**src/rtl/if_fetch_unit_pkg.sv**
```systemverilog
// if_fetch_unit_pkg: shared widths and fetch FSM state encoding
package if_fetch_unit_pkg;
  localparam int WORD_LEN = 32;
  localparam int INST_BYTES = 4;
  typedef enum logic [1:0] {
    FETCH_ST_IDLE  = 2'd0,
    FETCH_ST_REQ   = 2'd1,
    FETCH_ST_DRAIN = 2'd2
  } fetch_st_e;
endpackage

```
**src/rtl/if_fetch_unit_fifo.sv**
```systemverilog
// fetch_fifo: small flushable FIFO with a registered head that holds its last value when empty
module fetch_fifo #(
  parameter int WIDTH = 64,
  parameter int DEPTH = 4
) (
  input  logic                     clk,
  input  logic                     rst,
  input  logic                     push,
  input  logic                     pop,
  input  logic                     flush,
  input  logic [WIDTH-1:0]         wdata,
  output logic                     full,
  output logic                     empty,
  output logic [$clog2(DEPTH):0]   count,
  output logic [WIDTH-1:0]         head
);
  localparam int AW = $clog2(DEPTH);
  logic [WIDTH-1:0] mem_q [DEPTH];
  logic [AW:0] wr_q, wr_d, rd_q, rd_d, rd_adv;
  logic [WIDTH-1:0] head_q, head_d;
  logic do_push, do_pop;
  assign count = wr_q - rd_q;
  assign empty = count == '0;
  assign full = count[AW];
  assign do_push = push & ~full;
  assign do_pop = pop & ~empty;
  assign rd_adv = rd_q + (AW+1)'(do_pop);
  assign head = head_q;
  // Pointer update and the value the head register will show next cycle
  always_comb begin
    wr_d = flush ? '0 : wr_q + (AW+1)'(do_push);
    rd_d = flush ? '0 : rd_adv;
    head_d = (flush || wr_d == rd_d) ? head_q : (rd_adv == wr_q) ? wdata : mem_q[rd_adv[AW-1:0]];
  end
  // Pointer and head registers
  always_ff @(posedge clk) begin
    if (!rst) begin
      wr_q <= '0;
      rd_q <= '0;
      head_q <= '0;
    end else begin
      wr_q <= wr_d;
      rd_q <= rd_d;
      head_q <= head_d;
    end
  end
  // Storage array
  always_ff @(posedge clk) begin
    if (do_push) mem_q[wr_q[AW-1:0]] <= wdata;
  end
endmodule

```
**src/rtl/if_fetch_unit.sv**
```systemverilog
// if_fetch_unit: instruction fetch front end with single-outstanding imem handshake and decode FIFO
module if_fetch_unit
  import if_fetch_unit_pkg::*;
#(
  parameter int W = WORD_LEN,
  parameter int DEPTH = 4,
  parameter logic [W-1:0] RESET_PC = '0
) (
  input  logic         clk,
  input  logic         rst,
  input  logic         redirect,
  input  logic [W-1:0] redirect_addr,
  output logic         imem_req,
  output logic [W-1:0] imem_addr,
  input  logic         imem_ack,
  input  logic [W-1:0] imem_rdata,
  output logic         inst_valid,
  output logic [W-1:0] inst,
  output logic [W-1:0] inst_pc,
  input  logic         inst_ready
);
  localparam int CW = $clog2(DEPTH) + 1;
  fetch_st_e state_q, state_d;
  logic [W-1:0] fpc_q, fpc_d, req_addr_q, req_addr_d;
  logic [CW-1:0] count, count_after;
  logic [2*W-1:0] head;
  logic push, pop, full, empty, fits;
  assign pop = ~empty & inst_ready;
  assign push = imem_ack & ~redirect & ~full & (state_q == FETCH_ST_REQ);
  assign count_after = redirect ? '0 : count + CW'(push) - CW'(pop);
  assign fits = ~count_after[CW-1];
  assign imem_req = state_q != FETCH_ST_IDLE;
  assign imem_addr = req_addr_q;
  assign inst_valid = ~empty;
  assign {inst_pc, inst} = head;
  // Next fetch PC, FSM successor, and the address presented next cycle (old one kept while draining)
  always_comb begin
    fpc_d = redirect ? (redirect_addr & ~W'(INST_BYTES - 1)) : push ? fpc_q + W'(INST_BYTES) : fpc_q;
    state_d = ((state_q == FETCH_ST_IDLE) || imem_ack) ? (fits ? FETCH_ST_REQ : FETCH_ST_IDLE)
            : ((state_q == FETCH_ST_REQ) && redirect) ? FETCH_ST_DRAIN : state_q;
    req_addr_d = (state_d == FETCH_ST_DRAIN) ? req_addr_q : fpc_d;
  end
  // FSM, fetch PC and request address registers
  always_ff @(posedge clk) begin
    if (!rst) begin
      state_q <= FETCH_ST_IDLE;
      fpc_q <= RESET_PC;
      req_addr_q <= RESET_PC;
    end else begin
      state_q <= state_d;
      fpc_q <= fpc_d;
      req_addr_q <= req_addr_d;
    end
  end
  fetch_fifo #(.WIDTH(2*W), .DEPTH(DEPTH)) u_fifo (
    .clk(clk),
    .rst(rst),
    .push(push),
    .pop(pop),
    .flush(redirect),
    .wdata({fpc_q, imem_rdata}),
    .full(full),
    .empty(empty),
    .count(count),
    .head(head)
  );
endmodule

```
**config.mk**
```make
export PLATFORM = ihp-sg13g2
export DESIGN_NAME = if_fetch_unit
export DESIGN_NICKNAME = d
export VERILOG_FILES = /design/src/rtl/if_fetch_unit_pkg.sv /design/src/rtl/if_fetch_unit_fifo.sv /design/src/rtl/if_fetch_unit.sv
export SDC_FILE = /design/constraint.sdc
export NUM_CORES = 1
export LEC_CHECK = 0
export BUFFER_PORTS_ARGS = -buffer_cell sg13g2_buf_2
export CAP_MARGIN = 20
export CORE_MARGIN = 20
export CORE_UTILIZATION = 39
export DETAILED_ROUTE_END_ITERATION = 8
export GPL_TIMING_DRIVEN = 0
export PLACE_DENSITY = 0.61
export SYNTH_ARGS = -nofsm -noshare
export SYNTH_HDL_FRONTEND = slang
export SYNTH_SLANG_ARGS = --single-unit
```
**constraint.sdc**
```tcl
create_clock -name clk -period 1.9 [get_ports clk]
set_input_delay 0.095 -clock clk [delete_from_list [all_inputs] [get_ports clk]]
set_output_delay 0.095 -clock clk [all_outputs]
set_load 0.01 [all_outputs]
```
======== After elaboration in Yosys (flattened, before gate mapping) ========
Memories as Yosys holds them, arrays and structs flattened. A register that Yosys moved wholly into a read port is not among the register bits.
Index checks and enable logic that the tools add are counted.
operators by class
  add/subtract/negate cells ............... 6
  equal/unequal tests ..................... 3
  multiplexer cells ....................... 10
  bitwise logic cells ..................... 9
  reduce and logical (&&, ||, !) cells .... 8
operators by type and width
  cell                                                  count
  2-to-1 mux 32 bit                                     2
  adder 32 x 3 -> 32 bit (second input constant)        1
  adder 3 x 1 -> 3 bit                                  3
  2-to-1 mux 3 bit                                      3
  bitwise AND 1 bit                                     6
  2-to-1 mux 2 bit                                      2
  equality test 3 bit                                   1
  zero test 3 bit                                       1
  2-to-1 mux 1 bit                                      3
  NOT 1 bit                                             3
  subtractor 3 x 1 -> 3 bit                             1
  subtractor 3 bit                                      1
  equality test 2 x 1 -> 1 bit (second input constant)  1
  equality test 2 bit (second input constant)           1
  zero test 1 bit                                       2
  zero test 2 bit                                       1
  logical OR 1 bit                                      2
  nonzero test 2 bit                                    1
  logical AND 1 bit                                     1
storage, ports and cells
  bits in registers ....................... 72
  bits in writable memories ............... 256
  bits of input ports ..................... 69
  output and inout port bits .............. 98
  logic and storage cells ................. 42
  memories kept ........................... 1
memories
  name          depth  bits a word  rd ports  clocked after memory_dff  wr ports  line                      RTL
  u_fifo.mem_q  4      64           1         1                         1         if_fetch_unit_fifo.sv:18  logic [WIDTH-1:0] mem_q [DEPTH];

======== Depth between registers and ports, before layout ========
Gate-level depths: netlist of the first run.
  word-level depth ........................ 10
  depth in mapped cells ................... 14
  gate-level depth less buffers ........... 7

======== Hierarchy ========
From an unflattened synthesis of the first run, not the netlist that was laid out.
second synthesis, totals
  cell total of the unflattened synthesis .. 2539
  area total of the unflattened synthesis .. 42372.9 µm²
modules (own cells, without submodules)
  module         instances  cells each  area each (µm²)  sequential area each (µm²)
  fetch_fifo     1          2176        36213.0          15970.3
  if_fetch_unit  1          363         6159.9           3233.3

======== Worst setup path before layout of the first run ========
Ideal clock, no wire load.
  kind .................................... reg-to-reg
  from .................................... reg u_fifo.wr_q[0]
  to ...................................... reg u_fifo.head_q[54], in the netlist u_fifo.head[54] (read register of u_fifo.mem_q)
  setup time .............................. 0.128 ns
  data arrival time ....................... 1.463 ns
  data required time ...................... 1.772 ns
  slack ................................... 0.309 ns
  cell stages (with the launch flop) ...... 14
  path through ............................ dfrbpq_1 > buf_16 > nand2b_2 > buf_8 > o21ai_1 > a22oi_1 > buf_4 > or4_1 > a221oi_1 > buf_1 > buf_8 > buf_4 > nand3_1 > o21ai_1
on the way
  cells in the longest elaborated chain, start to end .. 10
RTL lines
  item                                                   line                                                                     RTL
  start: declaration                                     if_fetch_unit_fifo.sv:19                                                 logic [AW:0] wr_q, wr_d, rd_q, rd_d, rd_adv;
  start signal: assignment                               if_fetch_unit_fifo.sv:42                                                 wr_q <= wr_d;
  subtractor 3 bit                                       if_fetch_unit_fifo.sv:22                                                 assign count = wr_q - rd_q;
  zero test 3 bit / NOT 1 bit (equally long branches)    if_fetch_unit_fifo.sv:23, if_fetch_unit_fifo.sv:25, if_fetch_unit.sv:29
  NOT 1 bit / bitwise AND 1 bit (equally long branches)  if_fetch_unit_fifo.sv:26, if_fetch_unit.sv:28, if_fetch_unit.sv:29
  bitwise AND 1 bit, on equally long branches            if_fetch_unit.sv:28, if_fetch_unit.sv:29
  bitwise AND 1 bit, on equally long branches            if_fetch_unit_fifo.sv:26, if_fetch_unit_fifo.sv:25
  adder 3 x 1 -> 3 bit, on equally long branches         if_fetch_unit_fifo.sv:27, if_fetch_unit_fifo.sv:31
  2-to-1 mux 3 bit, on equally long branches             if_fetch_unit_fifo.sv:32, if_fetch_unit_fifo.sv:31
  equality test 3 bit                                    if_fetch_unit_fifo.sv:33                                                 head_d = (flush || wr_d == rd_d) ? head_q : (rd_adv == wr_q) ? wdata : mem_q[rd_adv[AW-1:0]];
  logical OR 1 bit                                       if_fetch_unit_fifo.sv:33
  zero test 1 bit (no source line)                       n/a
  end: declaration                                       if_fetch_unit_fifo.sv:20                                                 logic [WIDTH-1:0] head_q, head_d;
Several ways; a longest one is shown, not always the timed one.
A chain may end at the register's enable or synchronous reset.

======== Worst setup path in the final report of the first run ========
  from .................................... reg u_fifo.wr_q[1]
  to ...................................... mem u_fifo.mem_q[2][63]
on the way
  cells in the longest elaborated chain, start to end .. 7
RTL lines
  item                                    line                                           RTL
  subtractor 3 bit                        if_fetch_unit_fifo.sv:22
  NOT 1 bit                               if_fetch_unit_fifo.sv:25, if_fetch_unit.sv:29
  bitwise AND 1 bit (2 in a row)          if_fetch_unit.sv:29                            assign push = imem_ack & ~redirect & ~full & (state_q == FETCH_ST_REQ);
  bitwise AND 1 bit                       if_fetch_unit_fifo.sv:25                       assign do_push = push & ~full;
  2-to-1 mux 1 bit                        if_fetch_unit_fifo.sv:49                       if (do_push) mem_q[wr_q[AW-1:0]] <= wdata;
  2-to-1 mux 1 bit (implied by the code)  if_fetch_unit_fifo.sv:49
  end: declaration                        if_fetch_unit_fifo.sv:18
Several ways; a longest one is shown, not always the timed one.

==> impl_metrics.env, run 1 <==
export IMPL_syn_inst=2182
export IMPL_detail_route_antenna_nets=0
export IMPL_synthToLayoutAreaGrowth_pct=30.1
export IMPL_grt_pass1_vias=19471
export IMPL_die_x_um=355
export IMPL_finalHoldViolCount=0
export IMPL_die_h_um=355
export IMPL_viasPerCell=6.26
export IMPL_cts_inserted_buffers=58
export IMPL_drc_errors=0
export IMPL_port_buffers=130
export IMPL_nWellTaps=0
export IMPL_cpMostUsedCell="buf_1"
export IMPL_dr_pass1_iters=4
export IMPL_required_ns=2.07
export IMPL_grt_max_degree=9
export IMPL_finalMaxSlewViolations=0
export IMPL_start_kind="register"
export IMPL_max_stage_delay_ns=0.18
export IMPL_slowest_stage="dfrbpq_1"
export IMPL_initial_utilization=0.396
export IMPL_drv_fanout=0
export IMPL_die_area_um2=126000
export IMPL_critPathKind="reg -> reg"
export IMPL_rows=82
export IMPL_syn_area_per_cell_um2=17.7
export IMPL_relSlewSlack=0.858
export IMPL_synthFlopType="dfrbpq_1"
export IMPL_fill_cells=5432
export IMPL_clk_root_buffer_cell="buf_16"
export IMPL_clock_sinks=392
export IMPL_setup_viol=111
export IMPL_static_leakage_power_nw=3310
export IMPL_wl_per_cell_um=33.9
export IMPL_overflow=0
export IMPL_layout_nets=3103
export IMPL_cp_data_arrival_time_ns=2.19
export IMPL_dp_cells=2898
export IMPL_layout_drive_gt1_share=0.162
export IMPL_period_needed_ns=2.01
export IMPL_insertedDiodeCount=0
export IMPL_drtIter0Drc=1077
export IMPL_tns_ns=-5.38
export IMPL_p_per_area_nw_per_um2=432
export IMPL_ir_worst_vdd_mv=25.2
export IMPL_num_vias=19014
export IMPL_synth_seq_cells=392
export IMPL_crit_fanout=8
export IMPL_fin_crit_sh=1.06
export IMPL_yosysWarnings=1
export IMPL_cts_tree="built"
export IMPL_gp_congestion=0.529
export IMPL_htree_levels=3
export IMPL_antenna_found_initial=0
export IMPL_violations="setup timing"
export IMPL_yosysUniqueCellTypes=36
export IMPL_end_kind="register"
export IMPL_syn_area_um2=38600
export IMPL_wirelength_um=103000
export IMPL_path_cells="buf_8 > buf_16 > inv_4 > a22oi_1 > a22oi_1 > buf_4 > buf_16 > buf_16 > buf_2 > buf_16 > nor4_2 > buf_8 > buf_1 > buf_1 > buf_1 > buf_1 > buf_1 > buf_1 > mux2_1"
export IMPL_cap_violations=0
export IMPL_yosysSeqAreaShare=0.498
export IMPL_worst_slack_ns=-0.113
export IMPL_fin_worst_skew_ns=0.0144
export IMPL_track_usage=0.103
export IMPL_clk_pin_slew_ns=0.03
export IMPL_fin_area_um2=50200
export IMPL_dpl_hpwl_um=80200
export IMPL_clock_latency_ns=0.30
export IMPL_finalNonFillerCells=3039
export IMPL_pin_count=167
export IMPL_place_area_um2=44000
export IMPL_hold_path_class="in -> reg"
export IMPL_core_area_um2=97500
export IMPL_grt_pass1_wl_um=149000
export IMPL_rsz0062_at_grt="yes"
export IMPL_outcome="complete, but fails checks"
export IMPL_worst_pin_slew_ns=0.356
export IMPL_clockBufferDepth=3
export IMPL_fmax_mhz=497
-- timing repair --
action	4_1_cts	5_1_grt
hold buffers	24	0
gates resized for setup	198	159
hold endpoints to repair	27	0
setup endpoints to repair	340	270
pin swaps	26	41
setup buffers	24	38
-- placed cells by master, fill, tap and decap left out, types with 4 or more instances in the layout --
cell           instances
tiehi                392
dfrbpq_1             387
nor3_1               267
buf_1                262
mux2_1               259
buf_2                232
nor2_1               225
o21ai_1              171
buf_16               105
a21oi_1               89
nand3_1               86
nor2b_1               73
a221oi_1              70
a22oi_1               66
buf_4                 60
buf_8                 58
nand2_1               30
xnor2_1               27
and3_1                25
dlygate4sd3_1         24
and2_1                16
a21o_1                16
nand2b_1              12
nor4_2                12
inv_1                 11
nand4_1               10
xor2_1                 9
nor4_1                 8
nor3_2                 7
or2_1                  5
dfrbpq_2               5
a21oi_2                4
nor2_2                 4
-- report_power, final --
part	internal [mW]	switching, mW	total (mW)
clock network	4.97	2.61	7.58
logic	0.931	0.985	1.92
registers	11.9	0.255	12.2
total	17.8	3.85	21.7
-- metal layers --
layer | global-route usage | vias to the layer above | wire, um
Metal5 | 0.000915 | - | 430
Metal4 | 0.00607 | 26 | 5870
Metal3 | 0.180 | 743 | 49200
Metal2 | 0.228 | 8833 | 47500
Metal1 | - | 9412 | -
-- worst max-delay path: cells and delay by family (launching register included) --
family / cells / cell delay (ns)
flip-flops: 1 / 0.18
multiplexers: 1 / 0.15
AND/OR/NAND/NOR: 1 / 0.17
buffers and inverters: 15 / 1.15
AO/OA/AOI/OAI: 2 / 0.23
-- worst paths after layout --
kind	from	to	slack, ns	depth (start not counted)
hold reg to reg	u_fifo.head[21]$_SDFFE_PN0N_	u_fifo.head[21]$_SDFFE_PN0N_	0.28	2
hold / removal	redirect_addr[22]	fpc_q[22]$_SDFF_PN0_	0.06	3
setup reg to reg	u_fifo.wr_q[1]$_SDFF_PN0_	u_fifo.mem_q[2][63]$_DFFE_PP_	-0.11	19
setup / recovery	u_fifo.wr_q[1]$_SDFF_PN0_	u_fifo.mem_q[2][63]$_DFFE_PP_	-0.11	19
-- stage by stage --
| stage | hold slack (ns) | worst slack, ns | util | power (mW) |
|---|---|---|---|---|
| floorplan | 0.154 | 0.309 | - | 13.4 |
| global placement | 0.258 | 0.0468 | 0.437 | 13.9 |
| detailed placement | 0.262 | -1.07 | 0.452 | 14.0 |
| CTS | 0.00212 | -0.0718 | 0.497 | 21.6 |
| global route | 0.00640 | -0.189 | 0.515 | 22.2 |
| finish | 0.0558 | -0.113 | 0.515 | 21.7 |
-- cell families after synthesis --
logic type	after synthesis	share of synthesized area
multiplexers	259	0.122
AO/OA/AOI/OAI	416	0.112
AND/OR/NAND/NOR	790	0.179
flip-flops	392	0.498
other	1	0.000188
XOR/XNOR	36	0.0135
buffers and inverters	288	0.0751
-- cell type report --
cell class | instances | area (um^2) | area share
Sequential cell | 392 | 19200 | 0.383
Multi-Input combinational cell | 1501 | 16700 | 0.332
Timing Repair Buffer | 410 | 5340 | 0.106
Buffer | 266 | 3110 | 0.0620
Clock buffer | 65 | 2950 | 0.0587
Tie cell | 392 | 2840 | 0.0567
Inverter | 13 | 78.0 | 0.00155
-- cell usage after synthesis (18+ instances only) --
master	count	area [um^2]
dfrbpq_1	392	19200
nor3_1	272	2470
mux2_1	259	4700
nor2_1	226	1640
o21ai_1	171	1550
buf_1	145	1050
a21oi_1	92	835
nand3_1	86	780
nor2b_1	73	662
a221oi_1	70	1020
buf_2	67	608
a22oi_1	66	716
buf_4	40	581
nand2_1	31	225
xnor2_1	27	392
and3_1	25	318
buf_8	21	495
nor4_1	18	196
-- registers in the layout, indices dropped and copies added (netlist names) --
| signal | flops |
|---|---|
| u_fifo.rd_q | 3 |
| imem_addr | 32 |
| fpc_q | 32 |
| state_q | 2 |
| u_fifo.wr_q | 3 |
| u_fifo.mem_q | 256 |
| u_fifo.head | 64 |
Note: power is estimated with default switching activity, not from simulation.
==> run 2: changes to the inputs <==
--- a/config.mk
+++ b/config.mk
@@ -7,6 +7,7 @@
 export LEC_CHECK = 0
 export BUFFER_PORTS_ARGS = -buffer_cell sg13g2_buf_2
 export CAP_MARGIN = 20
+export CORE_ASPECT_RATIO = 1.1
 export CORE_MARGIN = 20
 export CORE_UTILIZATION = 39
 export DETAILED_ROUTE_END_ITERATION = 8
==> run 2 against run 1 <==
The flow still finishes with violations (setup timing). Sequential power is essentially flat. First-iteration DRC count grew 21%. Sequential cell count is the same. Final cell count is essentially flat. Maximum frequency grew 0.72%. Clock skew shrank 0.0046 ns. Critical path type unchanged. Largest power group unchanged.
==> impl_metrics.env, run 2 (same netlist as run 1, synthesis figures left out) <==
export IMPL_worst_pin_slew_ns=0.315
export IMPL_cts_tree="built"
export IMPL_layout_drive_gt1_share=0.164
export IMPL_hold_path_class="in -> reg"
export IMPL_dpl_hpwl_um=80900
export IMPL_drtIter0Drc=1308
export IMPL_start_kind="register"
export IMPL_die_area_um2=126000
export IMPL_finalHoldViolCount=0
export IMPL_tns_ns=-3.33
export IMPL_seqPwrFrac=0.563
export IMPL_detail_route_antenna_nets=0
export IMPL_required_ns=2.06
export IMPL_path_cells="nand2b_2 > o21ai_1 > a22oi_1 > buf_4 > buf_16 > buf_16 > nand3b_1 > a221oi_1 > buf_2 > nand2b_1 > buf_8 > buf_16 > buf_16 > buf_16 > o21ai_1"
export IMPL_wl_per_cell_um=33.9
export IMPL_drv_fanout=0
export IMPL_cpMostUsedCell="buf_16"
export IMPL_period_needed_ns=2.00
export IMPL_wirelength_um=103000
export IMPL_grt_pass1_vias=19266
export IMPL_power_switching_mw=3.82
export IMPL_power_mw=21.6
export IMPL_relSlewSlack=0.874
export IMPL_clockBufferDepth=3
export IMPL_track_usage=0.104
export IMPL_die_x_um=340
export IMPL_ir_worst_vdd_mv=8.77
export IMPL_max_stage_delay_ns=0.21
export IMPL_drc_errors=0
export IMPL_intPower_mw=17.8
export IMPL_p_per_area_nw_per_um2=433
export IMPL_violations="setup timing"
export IMPL_fin_worst_skew_ns=0.00986
export IMPL_place_area_um2=44000
export IMPL_fin_area_um2=50000
export IMPL_die_h_um=370
export IMPL_fin_crit_sh=1.05
export IMPL_synthToLayoutAreaGrowth_pct=29.6
export IMPL_finalNonFillerCells=3042
export IMPL_rows=86
export IMPL_layout_commonest_cell="tiehi"
export IMPL_dr_pass1_iters=5
export IMPL_cts_inserted_buffers=58
export IMPL_clock_sinks=392
export IMPL_crit_fanout=8
export IMPL_core_area_um2=97400
export IMPL_antenna_found_initial=0
export IMPL_clk_pin_slew_ns=0.03
export IMPL_viasPerCell=6.29
export IMPL_layout_nets=3106
export IMPL_initial_utilization=0.396
export IMPL_clk_root_buffer_cell="buf_16"
export IMPL_critPathKind="reg -> reg"
export IMPL_slowest_stage="dfrbpq_2"
export IMPL_grt_max_degree=9
export IMPL_cap_violations=0
export IMPL_most_common_layout_cells="tiehi, dfrbpq_1, buf_1"
export IMPL_overflow=0
export IMPL_fin_hold_ws_ns=0.0423
export IMPL_worst_slack_ns=-0.0983
export IMPL_gp_congestion=0.517
export IMPL_fin_util=0.514
export IMPL_htree_levels=3
export IMPL_largest_register_ffs=256
export IMPL_p_clk_frac=0.349
export IMPL_nWellTaps=0
export IMPL_fmax_mhz=500
export IMPL_rsz0062_at_grt="yes"
export IMPL_power_share_switching=0.176
export IMPL_clock_latency_ns=0.30
export IMPL_outcome="complete, but fails checks"
export IMPL_port_buffers=130
export IMPL_end_kind="register"
export IMPL_setup_viol=60
export IMPL_dp_worst_setup_slack_ns=-1.05
export IMPL_num_vias=19130
export IMPL_grt_pass1_wl_um=149000
export IMPL_finalMaxSlewViolations=0
export IMPL_cp_data_arrival_time_ns=2.16
export IMPL_dp_cells=2898
export IMPL_pin_count=167
export IMPL_insertedDiodeCount=0
export IMPL_p_comb_frac=0.088
export IMPL_static_leakage_power_nw=3320
## run 2: changes by cell type in the layout (fill, tap and decap cells not counted), sizes merged
cell         change
buf              +7
dlygate4sd3      -4
## run 2: layout make-up
cell class | instances | area, um^2
Buffer | 269 | 3130
Timing Repair Buffer | 410 | 5060
Tie cell | 392 | 2840
Clock buffer | 65 | 2950
Inverter | 13 | 78.0
Multi-Input combinational cell | 1501 | 16700
Sequential cell | 392 | 19200
Fill cell | 5389 | 47400
## run 2: layer usage
layer   up-vias  track usage  wire (um)  share of wire
Metal5        -            0         54        0.00052
Metal4        6      0.00638       6300          0.061
Metal3      897        0.173      47900           0.46
Metal2     8820        0.243      49000           0.47
Metal1     9407            -          -              -
## run 2: worst max-delay path, delay by kind of cell, from the launching register on
kind | cells | cell delay, ns
buffers and inverters | 8 | 0.73
AO/OA/AOI/OAI | 4 | 0.54
AND/OR/NAND/NOR | 3 | 0.38
flip-flops | 1 | 0.21
## run 2: worst paths after layout
| check | start | endpoint | slack [ns] | cells past startpoint |
|---|---|---|---|---|
| worst max-delay path | u_fifo.wr_q[0]$_SDFF_PN0_ | u_fifo.head[40]$_SDFFE_PN0N_ | -0.1 | 15 |
| worst min-delay path | redirect_addr[6] | fpc_q[6]$_SDFF_PN0_ | 0.04 | 3 |
| worst max register to register | u_fifo.wr_q[0]$_SDFF_PN0_ | u_fifo.head[40]$_SDFFE_PN0N_ | -0.1 | 15 |
| worst min register to register | u_fifo.head[13]$_SDFFE_PN0N_ | u_fifo.head[13]$_SDFFE_PN0N_ | 0.29 | 2 |
## run 2: timing repair
action                                 4_1_cts  5_1_grt
resized for setup                          250      112
setup buffers                               29       38
endpoints found under the hold margin       27        3
setup endpoints to repair                  340      294
hold buffers                                18        2
pin swaps                                   44       84
## run 2: power groups by stage
stage / combinational, mW / sequential [mW] / clock [mW]
after floorplan: 1.19 / 12.2 / 0
after CTS: 1.85 / 12.2 / 7.59
final: 1.91 / 12.2 / 7.55
after detailed placement: 1.73 / 12.3 / 0
after global placement: 1.62 / 12.2 / 0
after global routing: 2.09 / 12.2 / 7.89
==> run 3: changes to the inputs <==
--- a/config.mk
+++ b/config.mk
@@ -7,12 +7,16 @@
 export LEC_CHECK = 0
 export BUFFER_PORTS_ARGS = -buffer_cell sg13g2_buf_2
 export CAP_MARGIN = 20
+export CELL_PAD_IN_SITES_DETAIL_PLACEMENT = 1
+export CELL_PAD_IN_SITES_GLOBAL_PLACEMENT = 1
 export CORE_ASPECT_RATIO = 1.1
 export CORE_MARGIN = 20
 export CORE_UTILIZATION = 39
+export CTS_CLUSTER_DIAMETER = 30
 export DETAILED_ROUTE_END_ITERATION = 8
 export GPL_TIMING_DRIVEN = 0
-export PLACE_DENSITY = 0.61
+export PLACE_DENSITY = 0.71
 export SYNTH_ARGS = -nofsm -noshare
 export SYNTH_HDL_FRONTEND = slang
 export SYNTH_SLANG_ARGS = --single-unit
+export TNS_END_PERCENT = 10
==> run 3 against run 2 <==
The run ends with fanout limit, setup timing unresolved. Sequential share of layout area is 4.2 points lower. Final cell count rose by 7.1%. Non-clock buffer count increased by 32. Combinational power grew 6%. Worst setup slack better by 0.038 ns. Power grew 52%. Count of clock-buffer cells in the layout rose by 123. Clock skew rose by 0.0076 ns. Critical path depth is 2 higher. Register-to-register slack better by 0.04 ns. Hold slack improved by 0.064 ns. Clock power is 150% higher. Critical path type unchanged. Critical endpoint is now u_fifo.head[3]$_SDFFE_PN0N_.
==> impl_metrics.env, run 3 (same netlist as run 1, synthesis figures left out) <==
export IMPL_outcome="complete, but fails checks"
export IMPL_violations="fanout limit, setup timing"
export IMPL_hold_path_class="in -> reg"
export IMPL_crit_fanout=8
export IMPL_seqPwrFrac=0.372
export IMPL_clock_latency_ns=0.40
export IMPL_synthToLayoutAreaGrowth_pct=45.5
export IMPL_most_common_layout_cells="tiehi, dfrbpq_1, nor3_1"
export IMPL_max_stage_delay_ns=0.19
export IMPL_setup_viol=42
export IMPL_core_area_um2=97400
export IMPL_num_vias=20351
export IMPL_critPathKind="reg -> reg"
export IMPL_fin_worst_skew_ns=0.0175
export IMPL_clockBufferDepth=4
export IMPL_finalNonFillerCells=3258
export IMPL_rsz0062_at_grt="yes"
export IMPL_cts_inserted_buffers=166
export IMPL_p_clk_frac=0.567
export IMPL_critPathTopFamily="buffers and inverters"
export IMPL_dp_worst_setup_slack_ns=-1.02
export IMPL_detail_route_antenna_nets=0
export IMPL_path_cells="buf_8 > buf_8 > inv_4 > a22oi_1 > a22oi_1 > buf_4 > buf_8 > or4_1 > a221oi_1 > buf_2 > nand2b_2 > buf_8 > buf_16 > buf_2 > buf_8 > buf_16 > o21ai_1"
export IMPL_tns_ns=-1.53
export IMPL_clk_root_buffer_cell="buf_16"
export IMPL_drv_fanout=1
export IMPL_ir_worst_vdd_mv=10.8
export IMPL_rows=86
export IMPL_dp_cells=2898
export IMPL_gp_congestion=0.520
export IMPL_relSlewSlack=0.859
export IMPL_nWellTaps=0
export IMPL_fin_area_um2=56200
export IMPL_layout_commonest_cell="tiehi"
export IMPL_layout_drive_gt1_share=0.198
export IMPL_p_comb_frac=0.062
export IMPL_cp_data_arrival_time_ns=2.23
export IMPL_power_share_switching=0.179
export IMPL_cts_tree="built"
export IMPL_largest_register_ffs=256
export IMPL_worst_slack_ns=-0.0606
export IMPL_cp_num_buf_inv=11
export IMPL_grt_pass1_wl_um=170000
export IMPL_fin_crit_sh=1.03
export IMPL_cpMostUsedCell="buf_8"
export IMPL_slowest_stage="or4_1"
export IMPL_viasPerCell=6.25
export IMPL_place_area_um2=44000
export IMPL_power_switching_mw=5.87
export IMPL_htree_levels=5
export IMPL_grt_pass1_vias=21166
export IMPL_finalHoldViolCount=0
export IMPL_layout_nets=3246
export IMPL_overflow=0
export IMPL_worst_pin_slew_ns=0.353
export IMPL_p_per_area_nw_per_um2=584
export IMPL_die_area_um2=126000
export IMPL_antenna_found_initial=0
export IMPL_fmax_mhz=510
export IMPL_dr_pass1_iters=5
export IMPL_clock_sinks=392
export IMPL_initial_utilization=0.396
export IMPL_required_ns=2.17
export IMPL_cap_violations=0
export IMPL_die_h_um=370
export IMPL_grt_max_degree=17
export IMPL_static_leakage_power_nw=2770
export IMPL_pin_count=167
export IMPL_period_needed_ns=1.96
export IMPL_drtIter0Drc=1241
export IMPL_insertedDiodeCount=0
export IMPL_intPower_mw=27.0
export IMPL_finalMaxSlewViolations=0
export IMPL_end_kind="register"
export IMPL_drc_errors=0
export IMPL_wirelength_um=119000
export IMPL_die_x_um=340
export IMPL_fin_util=0.577
export IMPL_port_buffers=130
export IMPL_start_kind="register"
export IMPL_clk_pin_slew_ns=0.02
export IMPL_rrSetupSlack_ns=-0.06
export IMPL_dpl_hpwl_um=86600
export IMPL_wl_per_cell_um=36.5
export IMPL_track_usage=0.119
export IMPL_power_mw=32.8
export IMPL_fin_hold_ws_ns=0.106
-- run 3: cell count changes in the layout (fill, tap and decap cells not counted), moves of 6 or more --
cell,change
buf_8,+13
buf_16,+108
inv_2,+28
buf_2,+9
nor4_1,+6
inv_1,+32
nor4_2,-6
buf_1,-21
dlygate4sd3_1,+44
-- run 3: layout make-up --
type	count	area, um^2
clock inverter	61	388
sequential	392	19200
fill	6053	41200
timing repair buffer	441	5660
clock buffer	188	8290
buffer	270	3070
multi-input combinational	1501	16600
tie	392	2840
inverter	13	78.0
-- run 3: worst reg2reg max path: stages, from the launching register on --
cell	delay (ns)
dfrbpq_2	0.18
buf_8	0.07
buf_8	0.08
inv_4	0.04
a22oi_1	0.12
a22oi_1	0.11
buf_4	0.11
buf_8	0.08
or4_1	0.19
a221oi_1	0.15
buf_2	0.14
nand2b_2	0.11
buf_8	0.08
buf_16	0.08
buf_2	0.09
buf_8	0.08
buf_16	0.07
o21ai_1	0.06
-- run 3: power groups by stage --
| stage | Clock [mW] | Sequential (mW) | Combinational, mW |
|---|---|---|---|
| 2_1_floorplan | 0 | 12.2 | 1.19 |
| 3_3_place_gp | 0 | 12.2 | 1.63 |
| 3_5_place_dp | 0 | 12.3 | 1.75 |
| 4_1_cts | 18.6 | 12.2 | 1.94 |
| 5_1_grt | 19.1 | 12.2 | 2.21 |
| 6_report | 18.6 | 12.2 | 2.03 |
-- run 3: final timing paths --
check                               start                           end  depth (start not counted)
max reg2reg     u_fifo.wr_q[1]$_SDFF_PN0_   u_fifo.head[3]$_SDFFE_PN0N_                         17
min reg2reg  u_fifo.head[39]$_SDFFE_PN0N_  u_fifo.head[39]$_SDFFE_PN0N_                          2
max             u_fifo.wr_q[1]$_SDFF_PN0_   u_fifo.head[3]$_SDFFE_PN0N_                         17
min                                   rst         state_q[1]$_SDFF_PN0_                          3
-- run 3: what timing repair did --
item | 4_1_cts | 5_1_grt
pin swaps | 34 | 38
endpoints found under the hold margin | 201 | 0
setup endpoints to repair | 349 | 262
resized for setup | 267 | 80
setup buffers | 25 | 28
hold buffers | 64 | 0
-- run 3: routing by layer --
metal,vias up,routed length [um],GRT usage
Metal1,9799,-,-
Metal2,9848,62100,0.293
Metal3,696,50900,0.187
Metal4,8,5990,0.00655
Metal5,-,95,0.000296
